$ cat src/rtl/id_ex_pipe_reg.sv
// id_ex_pipe_reg: ID/EX pipeline register with load-use bubble insertion, flush and external stall
module id_ex_pipe_reg #(
  parameter int DATA_WIDTH     = 32,
  parameter int REG_ADDR_WIDTH = 5,
  parameter int ALUOP_WIDTH    = 4,
  parameter int CNT_WIDTH      = 16
) (
  input  logic                      clk,
  input  logic                      reset,
  input  logic                      flush,
  input  logic                      ext_stall,
  input  logic [REG_ADDR_WIDTH-1:0] if_id_rs,
  input  logic [REG_ADDR_WIDTH-1:0] if_id_rt,
  input  logic [REG_ADDR_WIDTH-1:0] if_id_rd,
  input  logic                      if_id_uses_rt,
  input  logic                      ctl_reg_write,
  input  logic                      ctl_mem_to_reg,
  input  logic                      ctl_mem_read,
  input  logic                      ctl_mem_write,
  input  logic                      ctl_alu_src,
  input  logic                      ctl_reg_dst,
  input  logic [ALUOP_WIDTH-1:0]    ctl_alu_op,
  input  logic [DATA_WIDTH-1:0]     read_data_1,
  input  logic [DATA_WIDTH-1:0]     read_data_2,
  input  logic [DATA_WIDTH-1:0]     sign_ext_imm,
  input  logic [DATA_WIDTH-1:0]     pc_plus4,
  output logic                      id_ex_reg_write,
  output logic                      id_ex_mem_to_reg,
  output logic                      id_ex_mem_read,
  output logic                      id_ex_mem_write,
  output logic                      id_ex_alu_src,
  output logic                      id_ex_reg_dst,
  output logic [ALUOP_WIDTH-1:0]    id_ex_alu_op,
  output logic [DATA_WIDTH-1:0]     id_ex_read_data_1,
  output logic [DATA_WIDTH-1:0]     id_ex_read_data_2,
  output logic [DATA_WIDTH-1:0]     id_ex_imm,
  output logic [DATA_WIDTH-1:0]     id_ex_pc_plus4,
  output logic [REG_ADDR_WIDTH-1:0] id_ex_instr_rs,
  output logic [REG_ADDR_WIDTH-1:0] id_ex_instr_rt,
  output logic [REG_ADDR_WIDTH-1:0] id_ex_instr_rd,
  output logic                      id_ex_valid,
  output logic                      hazard_stall,
  output logic [CNT_WIDTH-1:0]      bubble_count
);
  localparam int PW = 7 + ALUOP_WIDTH + 4 * DATA_WIDTH + 3 * REG_ADDR_WIDTH;
  logic [PW-1:0]        r_q;
  logic [PW-1:0]        w_d;
  logic [CNT_WIDTH-1:0] r_cnt;
  logic                 w_lu;
  logic                 w_bubble;
  assign w_d = {1'b1, ctl_reg_write, ctl_mem_to_reg, ctl_mem_read, ctl_mem_write, ctl_alu_src,
                ctl_reg_dst, ctl_alu_op, read_data_1, read_data_2, sign_ext_imm, pc_plus4,
                if_id_rs, if_id_rt, if_id_rd};
  assign {id_ex_valid, id_ex_reg_write, id_ex_mem_to_reg, id_ex_mem_read, id_ex_mem_write,
          id_ex_alu_src, id_ex_reg_dst, id_ex_alu_op, id_ex_read_data_1, id_ex_read_data_2,
          id_ex_imm, id_ex_pc_plus4, id_ex_instr_rs, id_ex_instr_rt, id_ex_instr_rd} = r_q;
  // A load into $0 never creates a dependency.
  assign w_lu = id_ex_mem_read & id_ex_valid & (id_ex_instr_rt != '0) &
                ((id_ex_instr_rt == if_id_rs) | (if_id_uses_rt & (id_ex_instr_rt == if_id_rt)));
  assign hazard_stall = w_lu & ~flush;
  assign w_bubble     = flush | (w_lu & ~ext_stall);
  assign bubble_count = r_cnt;
  always_ff @(posedge clk or posedge reset) begin
    if (reset) r_q <= '0;
    else if (w_bubble) r_q <= '0;
    else if (!ext_stall) r_q <= w_d;
  end
  always_ff @(posedge clk or posedge reset) begin
    if (reset) r_cnt <= '0;
    else if (w_lu & ~flush & ~ext_stall & ~&r_cnt) r_cnt <= r_cnt + 1'b1;
  end
endmodule

$ cat config.mk
export PLATFORM = asap7
export DESIGN_NAME = id_ex_pipe_reg
export DESIGN_NICKNAME = d
export VERILOG_FILES = /design/src/rtl/id_ex_pipe_reg.sv
export SDC_FILE = /design/constraint.sdc
export NUM_CORES = 1
export LEC_CHECK = 0
export ABC_AREA = 1
export ABC_CLOCK_PERIOD_IN_PS = 830
export BUFFER_PORTS_ARGS = -buffer_cell BUFx2_ASAP7_75t_R
export CAP_MARGIN = 10
export CORE_ASPECT_RATIO = 0.5
export CORE_MARGIN = 1
export CORE_UTILIZATION = 58
export CORNER = BC
export CTS_BUF_LIST = BUFx4_ASAP7_75t_R BUFx8_ASAP7_75t_R
export DETAILED_ROUTE_END_ITERATION = 12
export GPL_ROUTABILITY_DRIVEN = 0
export PLACE_DENSITY = 0.95
export SLEW_MARGIN = 20
export SYNTH_ARGS = -nofsm -noshare
export SYNTH_HDL_FRONTEND = slang
export SYNTH_SLANG_ARGS = --single-unit
$ cat constraint.sdc
# times in ps, capacitances in fF
create_clock -name clk -period 830 [get_ports clk]
set_input_delay 41.5 -clock clk [delete_from_list [all_inputs] [get_ports clk]]
set_output_delay 41.5 -clock clk [all_outputs]
set_load 1 [all_outputs]
## After elaboration in Yosys (flattened, before gate mapping)

Index checks and enable logic that the tools add are counted.

| cells by class | value |
|---|---|
| multiplexer cells | 2 |
| add/sub/neg operators | 1 |
| eq/ne operators | 3 |
| bitwise logic cells | 12 |
| reductions and logical operators | 3 |

Operator list:

| operator | number |
|---|---|
| $mux W154 | 2 |
| $add A16 B1 Y16 const B | 1 |
| $reduce_and A16 Y1 | 1 |
| $eq A5 B5 Y1 | 2 |
| $and A1 B1 Y1 | 8 |
| $reduce_bool A5 Y1 | 1 |
| $ne A2 B1 Y1 const B | 1 |
| $not A1 Y1 | 2 |
| $or A1 B1 Y1 | 2 |
| $logic_not A1 Y1 | 1 |

| word-level totals | value |
|---|---|
| flip-flop bits (word level) | 170 |
| word-level logic and storage cells | 23 |

## Longest topological paths before layout

Gate-level depths: netlist of run 1.

| logic depth | value |
|---|---|
| depth after elaboration | 7 |
| depth in mapped cells | 9 |

## Worst setup path before layout of run 1

Ideal clock, no wire load.

| timing | value |
|---|---|
| kind | flip-flop to flip-flop |
| start point | register r_cnt[0] (netlist: bubble_count[0]) |
| end point | register r_cnt[1] (netlist: bubble_count[1]) |
| data required time | 815.0 ps |
| data arrival time | 206.1 ps |
| setup time | 15.0 ps |
| setup slack | 608.9 ps |
| buffers on the path | 1 |
| stages on the path, launching flop included | 10 |
| clock period less this slack | 221.1 ps |
| path through | DFFASRHQNx1 > NOR2x2 > NAND3x2 > NOR3x2 > NAND2x2 > NOR2x2 > AOI21x1 > NAND2x2 > BUFx12f > OAI21x1 |

| between the ends | value |
|---|---|
| longest elaborated chain between the ends | 3 |
| elaborated cells on any way between the ends | 4 |
| those cells by class | add/sub: 1; bitwise: 1; reduce/logical: 2 |

RTL lines:

| what | line | source |
|---|---|---|
| start: declaration | 48 | `logic [CNT_WIDTH-1:0] r_cnt;` |
| start signal: assignment | 70 | `else if (w_lu & ~flush & ~ext_stall & ~&r_cnt) r_cnt <= r_cnt + 1'b1;` |
| branches (longest 3 deep; another with $add A16 B1 Y16) | -- |  |

Several ways; the timed one is not identified.
A chain may end at the register's enable or synchronous reset.

## Worst setup path after layout of run 1

| timing | value |
|---|---|
| start point | register r_q[6] |
| end point | register r_q[149] |

| between the ends | value |
|---|---|
| longest elaborated chain between the ends | 7 |
| elaborated cells on any way between the ends | 11 |
| those cells by class | eq/ne: 3; mux: 1; bitwise: 6; reduce/logical: 1 |

RTL lines:

| what | line | source |
|---|---|---|
| start: declaration | 46 | `logic [PW-1:0] r_q;` |
| start signal: assignment | 66 | `else if (!ext_stall) r_q <= w_d;` |
| $eq A5 B5 Y1 | 59 | `((id_ex_instr_rt == if_id_rs) \| (if_id_uses_rt & (id_ex_instr_rt == if_id_rt)));` |
| $and A1 B1 Y1 | 59 |  |
| $or A1 B1 Y1 | 59 |  |
| $and A1 B1 Y1 (*) | 58 | `assign w_lu = id_ex_mem_read & id_ex_valid & (id_ex_instr_rt != '0) &` |
| $and A1 B1 Y1 (*) | 61 | `assign w_bubble = flush \| (w_lu & ~ext_stall);` |
| $or A1 B1 Y1 (*) | 61 |  |
| $ne A2 B1 Y1 (no source line) or $mux W154 (tied branches) | -- |  |

Mark *: on every way between the ends. The rest lies on a longest branch, timed or not.

==> summary.md, run 1 <==
| Metric | Value |
|---|---|
| Slowest cell delay on critical path | `between 60 and 70 ps` |
| Critical Path AT | `around 430 ps` |
| Antenna Cells | `0` |
| Library cells used by synthesis | `26` |
| First-pass DRT Iterations | `4` |
| Final hold vios | `0` |
| Core area | `213 um^2` |
| I/O pin cnt | `between 300 and 400` |
| Crit path capture type | `register` |
| Iteration-0 DRC Markers | `~200` |
| DRC Markers | `0` |
| WP data required | `between 800 and 900 ps` |
| Crit path time final | `390 ps` |
| Crit path max-delay family | `simple AND/OR/NAND/NOR gates` |
| Vias per inst | `6.14` |
| Routed len/inst | `1.93 um` |
| VDD IR-drop max | `1640 uV` |
| Synthesized cell area | `126 um^2` |
| Slew Limit Fails | `0` |
| Pwr dens | `3500 nW/um^2` |
| Nets | `~1700` |
| Setup CP Type | `register to register` |
| Setup_tns | `0 ps` |
| Worst-skew pair later-pin latency | `about 59 ps` |
| Setup bufs post-CTS | `0` |
| CP Buf/Inv Count | `1` |
| Chip Height | `12.4 um` |
| Die area | `284 um^2` |
| CTS buffer count | `17` |
| Critical Path Source Type | `register` |
| Largest net degree at the start of global routing | `slightly below 90` |
| Port bufs | `328` |
| Worst-Margin Slew | `roughly 230 ps` |
| Starting Density | `0.592` |
| Hold Path Class | `input port to register` |
| Clock root cell | `BUFx4` |
| Commonest non-fill, non-tap cells in the layout | `482 x BUFx2, 329 x INVx1, 184 x OAI21x1` |
| Grt ovf | `0` |
| Status | `finished, final reports clean` |
| CP max stage cell | `OR3x4` |
| Dpl hpwl | `2190 um` |
| Area grow syn2layout | `37.6%` |
| Sink Count | `170` |
| # resized after CTS | `0` |
| Setup Viol. Count Final | `0` |
| Worst-path fanout max | `84` |
| Syn_area_per_cell | `0.134 um^2` |
| Cells after synthesis | `944` |
| Rel. slew slack | `0.283` |
| H-tree Lvls | `4` |
| Crit share post-route | `0.469` |
| Total GRT Usage | `0.140` |
| Total Wirelength | `3240 um` |
| DRT antenna net count | `0` |
| Via count | `10300` |
| Max Cap Viol | `0` |
| Leak pwr | `0.0795 uW` |
| Row count | `38` |
| Yosys synthesis warning count | `1` |
| CTS Buffer Depth | `2` |
| #FFs+latches synth | `between 150 and 200` |
| Most common cell after layout, fill and taps aside | `BUFx2` |
| Register area share after synthesis | `0.511` |
| Clk slew on worst S/H paths | `15 ps` |
| Vias in the first global route | `around 10000` |
| TritonCTS clock tree | `built` |
| Die Wd | `22.9 um` |
| Hold slack | `roughly 3.3 ps` |
| RSZ-0062 raised after global routing | `false` |
| Fillers | `871` |
| Fraction of layout cells with a size suffix above 1 | `0.350` |
| Wire length of the first global-routing pass | `about 5000 um` |
| CP cell instances | `XNOR2x2, NOR2x1, NAND3x1, AOI21x1, OR3x4, BUFx6f, OAI21x1` |
| F_max | `roughly 2600 MHz` |
| Fin Clk Skew | `4.24 ps` |
==> metal layers <==
| layer | share of wire | wire, um | track usage | up-vias |
|---|---|---|---|---|
| M1 | - | - | - | 3787 |
| M2 | 0.27 | 881 | 0.251 | 5334 |
| M3 | 0.53 | 1730 | 0.324 | 838 |
| M4 | 0.099 | 319 | 0.0396 | 311 |
| M5 | 0.092 | 299 | 0.0698 | 4 |
| M6 | 0 | 0 | 0.000213 | 2 |
| M7 | 0.0012 | 4 | 0.00333 | - |
==> metrics by stage <==
stage	worst slack (ps)	area [um^2]	utilization	power, uW	instances
2_1_floorplan	469	134	-	308	1113
3_3_place_gp	499	157	0.735	349	1485
5_1_grt	462	174	0.814	624	1674
4_1_cts	492	173	0.809	603	1670
3_5_place_dp	493	157	0.735	350	1485
6_report	440	174	0.814	608	1674
==> worst reg2reg max path: cells and delay by family (launching register included) <==
family,cells,stage delay [ps]
xor+xnor,1,29
simple gates,3,93
compound gates,2,94
flops,1,57
buf+inv,1,100
==> state kept, by name (all words and copies together) (netlist names) <==
| name | flops |
|---|---|
| bubble_count | 16 |
| r_q | 154 |
==> path summary, 6_finish.rpt <==
| check | depth (start not counted) | from | slack, ps | end |
|---|---|---|---|---|
| min in group asynchronous | 3 | reset | 7 | r_q[71] |
| hold / removal | 4 | read_data_2[4] | 3 | r_q[83] |
| setup reg to reg | 7 | r_q[6] | 440 | r_q[149] |
| hold reg to reg | 1 | bubble_count[15] | 38 | bubble_count[15] |
| max in group asynchronous | 4 | reset | 707 | r_q[149] |
| setup / recovery | 7 | r_q[6] | 440 | r_q[149] |
==> area by class of cell <==
cell class,count,area [um^2],share of cell area
multi-input combinational,405,43.8,0.252
clock buffer,26,4.11,0.0237
tie,170,7.44,0.0428
timing repair buffer,489,36.6,0.211
clock inverter,6,0.452,0.00260
inverter,332,14.6,0.0840
tap,76,2.22,0.0128
sequential,170,64.4,0.371
==> timing repair <==
action | in CTS | in global routing
hold buffers | 153 | 1
hold endpoints to repair | 153 | 12
endpoints found under the setup margin | 0 | 0
==> synth_stat cells <==
| library cell | number | share of area |
|---|---|---|
| NAND3x1 | 3 | 0.0038 |
| OR4x1 | 2 | 0.0016 |
| NOR3x1 | 2 | 0.0025 |
| XNOR2x2 | 10 | 0.013 |
| NOR3x2 | 1 | 0.0023 |
| XOR2x2 | 13 | 0.017 |
| BUFx5 | 1 | 0.00092 |
| NAND3x2 | 1 | 0.0023 |
| DFFASRHQNx1 | 170 | 0.51 |
| BUFx3 | 1 | 0.00069 |
| NAND2x1 | 158 | 0.11 |
| NAND2x2 | 3 | 0.0035 |
| INVx1 | 330 | 0.11 |
| OAI21x1 | 184 | 0.17 |
| BUFx6f | 8 | 0.0092 |
| NOR2x2 | 2 | 0.0023 |
| TIEHIx1 | 1 | 0.00035 |
| OR3x1 | 1 | 0.00069 |
| NOR2x1 | 15 | 0.010 |
| AOI21x1 | 4 | 0.0037 |
| BUFx2 | 25 | 0.014 |
| AO21x1 | 1 | 0.00069 |
| AND2x2 | 3 | 0.0021 |
| BUFx12f | 1 | 0.0021 |
| AND3x1 | 2 | 0.0014 |
| INVx2 | 2 | 0.00092 |
==> cell families (layout without fill, tap and decap cells) <==
group / Yosys count / after routing / synth area share
xor+xnor: 23 / 23 / 0.0292
flops: 170 / 170 / 0.511
buf+inv: 368 / 853 / 0.143
compound gates: 189 / 189 / 0.174
other cells: 1 / 170 / 0.000347
simple gates: 193 / 193 / 0.142
==> power breakdown <==
group	internal, uW	leakage [uW]	total, uW	switching (uW)
Clock	129	0.00381	241	112
Sequential	220	0.0180	226	6.44
Combinational	61.1	0.0577	141	79.7
Total	410	0.0795	608	198
Power figures use the tool's default switching activity.
==> run 2, diff against run 1 <==
--- a/config.mk
+++ b/config.mk
@@ -6,17 +6,17 @@
 export NUM_CORES = 1
 export LEC_CHECK = 0
 export ABC_AREA = 1
-export ABC_CLOCK_PERIOD_IN_PS = 830
+export ABC_CLOCK_PERIOD_IN_PS = 367
 export BUFFER_PORTS_ARGS = -buffer_cell BUFx2_ASAP7_75t_R
 export CAP_MARGIN = 10
 export CORE_ASPECT_RATIO = 0.5
 export CORE_MARGIN = 1
-export CORE_UTILIZATION = 58
+export CORE_UTILIZATION = 53
 export CORNER = BC
 export CTS_BUF_LIST = BUFx4_ASAP7_75t_R BUFx8_ASAP7_75t_R
 export DETAILED_ROUTE_END_ITERATION = 12
 export GPL_ROUTABILITY_DRIVEN = 0
-export PLACE_DENSITY = 0.95
+export PLACE_DENSITY = 0.94
 export SLEW_MARGIN = 20
 export SYNTH_ARGS = -nofsm -noshare
 export SYNTH_HDL_FRONTEND = slang
==> constraint.sdc (replaced) <==
# times in ps, capacitances in fF
create_clock -name clk -period 367 [get_ports clk]
set_input_delay 18.35 -clock clk [delete_from_list [all_inputs] [get_ports clk]]
set_output_delay 18.35 -clock clk [all_outputs]
set_load 1 [all_outputs]
==> summary.md, run 2 (synthesis results as in run 1) <==
| Metric | Value |
|---|---|
| Status | `complete, but fails checks` |
| Failing checks | `hold timing` |
| Most common cell after layout, fill and taps aside | `BUFx2` |
| Final Worst Setup Slack | `81.3 ps (-359 ps)` |
| Worst setup path startpoint | `r_q[5]` |
| CTS Buffer Depth | `2 (unchanged)` |
| Pwr dens | `7630 nW/um^2 (+120%)` |
| M2 wire length | `975 um (+11%)` |
| Sink Count | `170 (unchanged)` |
| Antenna Cells | `0 (unchanged)` |
| Total GRT Usage | `0.149 (+0.00834)` |
| RSZ-0062 raised after global routing | `false` |
| R2R depth | `7 (unchanged)` |
| Routed len/inst | `2.01 um (+4.0%)` |
| F_max | `3500 MHz (+36%)` |
| Critical Path AT | `318 ps (-113 ps)` |
| Row count | `40 (+5.3%)` |
| Grt ovf | `0 (unchanged)` |
| Crit share post-route | `0.778 (+0.309)` |
| Internal power | `950 uW (+130%)` |
| # resized after CTS | `0 (unchanged)` |
| Critical Path Source Type | `register` |
| Gate power share | `0.253 (+0.021)` |
| H-tree Lvls | `4 (unchanged)` |
| Place WS | `98.8 ps (-394 ps)` |
| Nets | `1903 (+9.2%)` |
| Vias in the first global route | `11700 (+12%)` |
| Switch share | `0.327 (+0.000944)` |
| Switch Pwr | `461 uW (+130%)` |
| Clock Power Share | `0.384 (-0.013)` |
| Max reg flops | `154 (unchanged)` |
| Starting Density | `0.537 (-0.0547)` |
| Placed cell count | `1499 (+0.94%)` |
| DRC Markers | `0 (unchanged)` |
| Fraction of layout cells with a size suffix above 1 | `0.409 (+0.0592)` |
| Setup CP Type | `register to register` |
| Setup crit end | `r_q[28]` |
| Core area | `235 um^2 (+10%)` |
| Max Cap Viol | `0 (unchanged)` |
| Crit path time final | `286 ps (-104 ps)` |
| Register share of total power | `0.363 (-0.009)` |
| Wire length on M4 | `334 um (+4.7%)` |
| Worst-path fanout max | `44 (-48%)` |
| Multi-input gate area in the final layout | `43.8 um^2 (unchanged)` |
| Die Wd | `23.8 um (+4.2%)` |
| Clock root cell | `BUFx8` |
| Hold slack | `-2.63 ps (-5.91 ps)` |
| Wire length on M3 | `2050 um (+19%)` |
| VDD IR-drop max | `7150 uV (+340%)` |
| Wire length of the first global-routing pass | `5760 um (+14%)` |
| Setup Viol. Count Final | `0 (unchanged)` |
| Chip Height | `12.9 um (+3.9%)` |
| Post-route insts no fill | `1838 (+9.8%)` |
| Reg-to-Reg Start | `r_q[5]` |
| Vias per inst | `6.15 (+0.15%)` |
| WP data required | `400 ps (-472 ps)` |
| Commonest non-fill, non-tap cells in the layout | `635 x BUFx2, 329 x INVx1, 184 x OAI21x1` |
| Slew Limit Fails | `0 (unchanged)` |
| TritonCTS clock tree | `built` |
| Via count | `11300 (+10%)` |
| Total Wirelength | `3690 um (+14%)` |
| Final hold vios | `1 (+1)` |
| Rel. slew slack | `0.229 (-0.0542)` |
| CTS buffer count | `17 (unchanged)` |
| Setup_tns | `0 ps (unchanged)` |
| DRT antenna net count | `0 (unchanged)` |
| Storage cell area | `64.4 um^2 (unchanged)` |
| Die area | `308 um^2 (+8.2%)` |
| Port bufs | `328 (unchanged)` |
| Reg2reg end | `r_q[28]` |
| Largest net degree at the start of global routing | `87 (-1.1%)` |
| Area grow syn2layout | `46.6%` |
| Dpl hpwl | `2290 um (+4.7%)` |
| Hold Path Class | `input port to async pin` |
| Top sig layer | `M5` |
| Final design utilization | `0.787 (-0.0270)` |
| I/O pin cnt | `329 (unchanged)` |
| Fin Clk Skew | `3.22 ps (-1.01 ps)` |
| Worst-skew pair later-pin latency | `48 ps (-11 ps)` |
| Most flop-heavy register | `r_q` |
| Reg2reg setup slack | `81 ps (-359 ps)` |
| Leak pwr | `0.0863 uW (+8.5%)` |
| Iteration-0 DRC Markers | `266 (+34%)` |
| First-pass DRT Iterations | `4 (unchanged)` |
| Fillers | `857 (-1.6%)` |
| Crit path capture type | `register` |
| Worst-Margin Slew | `247 ps (+17.4 ps)` |
| Clk slew on worst S/H paths | `14 ps (-2 ps)` |
-- run 2: changes by cell type in the layout (fill, tap and decap cells not counted) --
cell / change
INVx2: +5
BUFx3: +7
INVx4: -2
BUFx4: -4
INVx3: -1
BUFx16f: -3
BUFx2: +153
BUFx8: +2
BUFx6f: +3
-- run 2: how the worst min path moves through the flow --
stage	start	end	slack, ps	cells after the start
2_1_floorplan	read_data_1[26]	r_q[137]	19	2
3_3_place_gp	read_data_1[31]	r_q[142]	31	3
3_5_place_dp	read_data_2[0]	r_q[79]	32	3
4_1_cts	read_data_2[1]	r_q[80]	2	5
5_1_grt	reset	r_q[68]	2	3
6_report	reset	r_q[68]	-3	3
-- run 2: timing repair --
| action | in CTS | in global routing |
|---|---|---|
| setup endpoints to repair | 0 | 0 |
| endpoints found under the hold margin | 161 | 0 |
| hold buffers | 307 | 0 |
| setup buffers | 0 | 0 |
-- run 2: final cells by class --
cell class                 count  area share
sequential                   170       0.348
timing repair buffer         649       0.259
multi-input combinational    405       0.237
inverter                     332      0.0788
tie                          170      0.0402
clock buffer                  24      0.0219
tap                           80      0.0126
clock inverter                 8     0.00268
-- run 2: power by group through the flow --
stage / Clock (uW) / Combinational [uW] / Sequential, uW
CTS: 540 / 345 / 511
finish: 541 / 357 / 512
global placement: 0 / 270 / 521
global route: 563 / 371 / 513
detailed placement: 0 / 273 / 522
floorplan: 0 / 174 / 522
-- run 2: layer usage --
metal  GRT usage  up-vias
M1             -     4107
M2         0.261     5877
M3         0.352      966
M4        0.0338      350
M5        0.0770        0
M6             0        0
M7             0        -
-- run 2: through the flow --
step           instance area (um^2)  hold WS, ps  power [uW]
3_5_place_dp                    158         31.5         795
4_1_cts                         185         1.80        1400
6_report                        185        -2.63        1410
2_1_floorplan                   134         19.1         696
5_1_grt                         185         2.35        1450
3_3_place_gp                    158         31.2         790
-- run 2: worst max-delay path, cell delays in order (launching register included) --
cell         delay (ps)
DFFASRHQNx1          54
XNOR2x2              26
NOR2x1               11
NAND3x1              13
AOI21x1              16
OR3x4                71
BUFx6f               36
OAI21x1              15
==> run 3, diff against run 2 <==
--- a/config.mk
+++ b/config.mk
@@ -6,7 +6,7 @@
 export NUM_CORES = 1
 export LEC_CHECK = 0
 export ABC_AREA = 1
-export ABC_CLOCK_PERIOD_IN_PS = 367
+export ABC_CLOCK_PERIOD_IN_PS = 275
 export BUFFER_PORTS_ARGS = -buffer_cell BUFx2_ASAP7_75t_R
 export CAP_MARGIN = 10
 export CORE_ASPECT_RATIO = 0.5
==> constraint.sdc (replaced) <==
# times in ps, capacitances in fF
create_clock -name clk -period 275 [get_ports clk]
set_input_delay 13.75 -clock clk [delete_from_list [all_inputs] [get_ports clk]]
set_output_delay 13.75 -clock clk [all_outputs]
set_load 1 [all_outputs]
==> summary.md, run 3 (synthesis results as in run 1) <==
| Metric | Value |
|---|---|
| Post-route design area | `195 um^2 (+5.3%)` |
| CP max stage cell | `DFFASRHQNx1` |
| Reg-to-Reg Start | `r_q[5]` |
| Reg2reg end | `r_q[138]` |
| Hold Path Class | `input port to register` |
| Crit share post-route | `0.938 (+0.160)` |
| Die Wd | `23.8 um (unchanged)` |
| Top sig layer | `M7` |
| CTS buffer count | `17 (unchanged)` |
| Port bufs | `328 (unchanged)` |
| Critical Path AT | `294 ps (-25 ps)` |
| R2R depth | `7 (unchanged)` |
| Fin Clk Skew | `3.62 ps (+0.395 ps)` |
| Rel. slew slack | `0.538 (+0.310)` |
| Hold path start | `read_data_2[23]` |
| F_max | `3880 MHz (+11%)` |
| Wire length on M4 | `436 um (+31%)` |
| RSZ-0062 raised after global routing | `false` |
| Routed len/inst | `2.15 um (+7.1%)` |
| Antenna Cells | `0 (unchanged)` |
| Setup bufs post-CTS | `0 (unchanged)` |
| Via count | `12500 (+10%)` |
| DRC Markers | `0 (unchanged)` |
| Leak pwr | `0.0925 uW (+7.2%)` |
| Setup Viol. Count Final | `0 (unchanged)` |
| Worst-skew pair later-pin latency | `50 ps (+2 ps)` |
| Crit path time final | `258 ps (-27.6 ps)` |
| CTS Buffer Depth | `2 (unchanged)` |
| # resized after CTS | `0 (unchanged)` |
| Area grow syn2layout | `54.3%` |
| Max Cap Viol | `0 (unchanged)` |
| Iteration-0 DRC Markers | `248 (-6.8%)` |
| DRT antenna net count | `0 (unchanged)` |
| Clock root cell | `BUFx8` |
| Total Wirelength | `4230 um (+14%)` |
| CP Buf/Inv Count | `1 (unchanged)` |
| Fraction of layout cells with a size suffix above 1 | `0.449 (+0.0398)` |
| First-pass DRT Iterations | `4 (unchanged)` |
| WP data required | `311 ps (-89 ps)` |
| Worst-path fanout max | `19 (-57%)` |
| I/O pin cnt | `329 (unchanged)` |
| Reg2reg setup slack | `17 ps (-64 ps)` |
| Pwr dens | `9840 nW/um^2 (+29%)` |
| Nets | `2031 (+6.7%)` |
| Hold Path Cell Cnt | `5` |
| CP cell instances | `XNOR2x2, NOR2x1, NAND3x1, AOI21x1, OR3x4, BUFx3, OAI21x1` |
| M2 wire length | `1040 um (+7.1%)` |
| Max reg flops | `154 (unchanged)` |
| Slowest cell delay on critical path | `56 ps (-15 ps)` |
| Wire length on M3 | `2340 um (+14%)` |
| Status | `complete, but fails checks` |
| Crit path capture type | `register` |
| Hold slack | `-0.401 ps (+2.22 ps)` |
| Vias in the first global route | `11500 (-1.8%)` |
| Critical Path Source Type | `register` |
| Most common cell after layout, fill and taps aside | `BUFx2` |
| Starting Density | `0.537 (unchanged)` |
| Commonest non-fill, non-tap cells in the layout | `758 x BUFx2, 329 x INVx1, 184 x OAI21x1` |
| Final hold vios | `2 (+1)` |
| Row count | `40 (unchanged)` |
| Slew Limit Fails | `0 (unchanged)` |
| Die area | `308 um^2 (unchanged)` |
| TritonCTS clock tree | `built` |
| Setup_tns | `0 ps (unchanged)` |
| Worst-Margin Slew | `148 ps (-99.1 ps)` |
| Most flop-heavy register | `r_q` |
| Largest net degree at the start of global routing | `55 (-37%)` |
| Post-DP Area | `159 um^2 (+0.65%)` |
| Chip Height | `12.9 um (unchanged)` |
| Core area | `235 um^2 (unchanged)` |
| Clk slew on worst S/H paths | `14 ps (about the same)` |
| Failing checks | `hold timing` |
| Post-CTS Hold Fix Bufs | `309 (+0.65%)` |
| VDD IR-drop max | `6850 uV (-4.2%)` |
| Wire length of the first global-routing pass | `5670 um (-1.6%)` |
| Crit path max-delay family | `simple AND/OR/NAND/NOR gates` |
| Hold-critical path endpoint | `r_q[102]` |
| Dpl hpwl | `2320 um (+1.3%)` |
| Grt ovf | `0 (unchanged)` |
| Sink Count | `170 (unchanged)` |
| Setup CP Type | `register to register` |
| H-tree Lvls | `4 (unchanged)` |
| Total GRT Usage | `0.148 (-0.000964)` |
| Vias per inst | `6.34 (+3.1%)` |
run 3: cell count changes in the layout (fill, tap and decap cells not counted):
cell    change
INVx4       +1
INVx3       +1
INVx2       -2
BUFx8       -2
BUFx4       +1
BUFx6f      +4
BUFx2     +123
BUFx24      +1
run 3: power breakdown:
| group | internal [uW] | leakage, uW | switching, uW |
|---|---|---|---|
| Combinational | 249 | 0.0708 | 278 |
| Clock | 365 | 0.00362 | 341 |
| Sequential | 663 | 0.0180 | 21.1 |
run 3: area by class of cell:
class	instances	area [um^2]
repair buffers	777	57.8
tie cells	170	7.44
well taps	80	2.33
clock buffers	23	3.81
clock inverters	8	0.539
flip-flops and latches	170	64.4
fillers	793	40.3
inverters	332	14.6
multi-input cells	405	43.8
run 3: metal layers:
| layer | track usage | vias up |
|---|---|---|
| M1 | - | 4363 |
| M2 | 0.253 | 6412 |
| M3 | 0.350 | 1243 |
| M4 | 0.0369 | 424 |
| M5 | 0.0797 | 6 |
| M6 | 0 | 6 |
| M7 | 0 | - |
run 3: worst max-delay path by stage:
stage,cells after the start,to,slack (ps),start
floorplan,9,bubble_count[1],54,bubble_count[0]
detailed placement,7,r_q[143],34,r_q[5]
global route,7,r_q[17],14,r_q[5]
CTS,7,r_q[56],30,r_q[5]
global placement,7,r_q[20],39,r_q[5]
finish,7,r_q[138],17,r_q[5]
run 3: stage by stage:
stage,util,setup slack [ps],hold WS [ps],std cells,total power (uW)
global placement,0.677,38.9,26.7,1504,1060
global route,0.828,14.3,-0.423,1965,1960
detailed placement,0.677,34.2,27.0,1504,1060
floorplan,-,53.9,14.5,1113,927
finish,0.828,17.0,-0.401,1965,1920
CTS,0.791,30.1,-24.1,1844,1850
run 3: worst register-to-register path, delay by kind of cell (launching register included):
kind            cells  stage delay [ps]
simple gates        3               74
buf+inv             1               42
xor+xnor            1               29
compound gates      2               45
flops               1               56
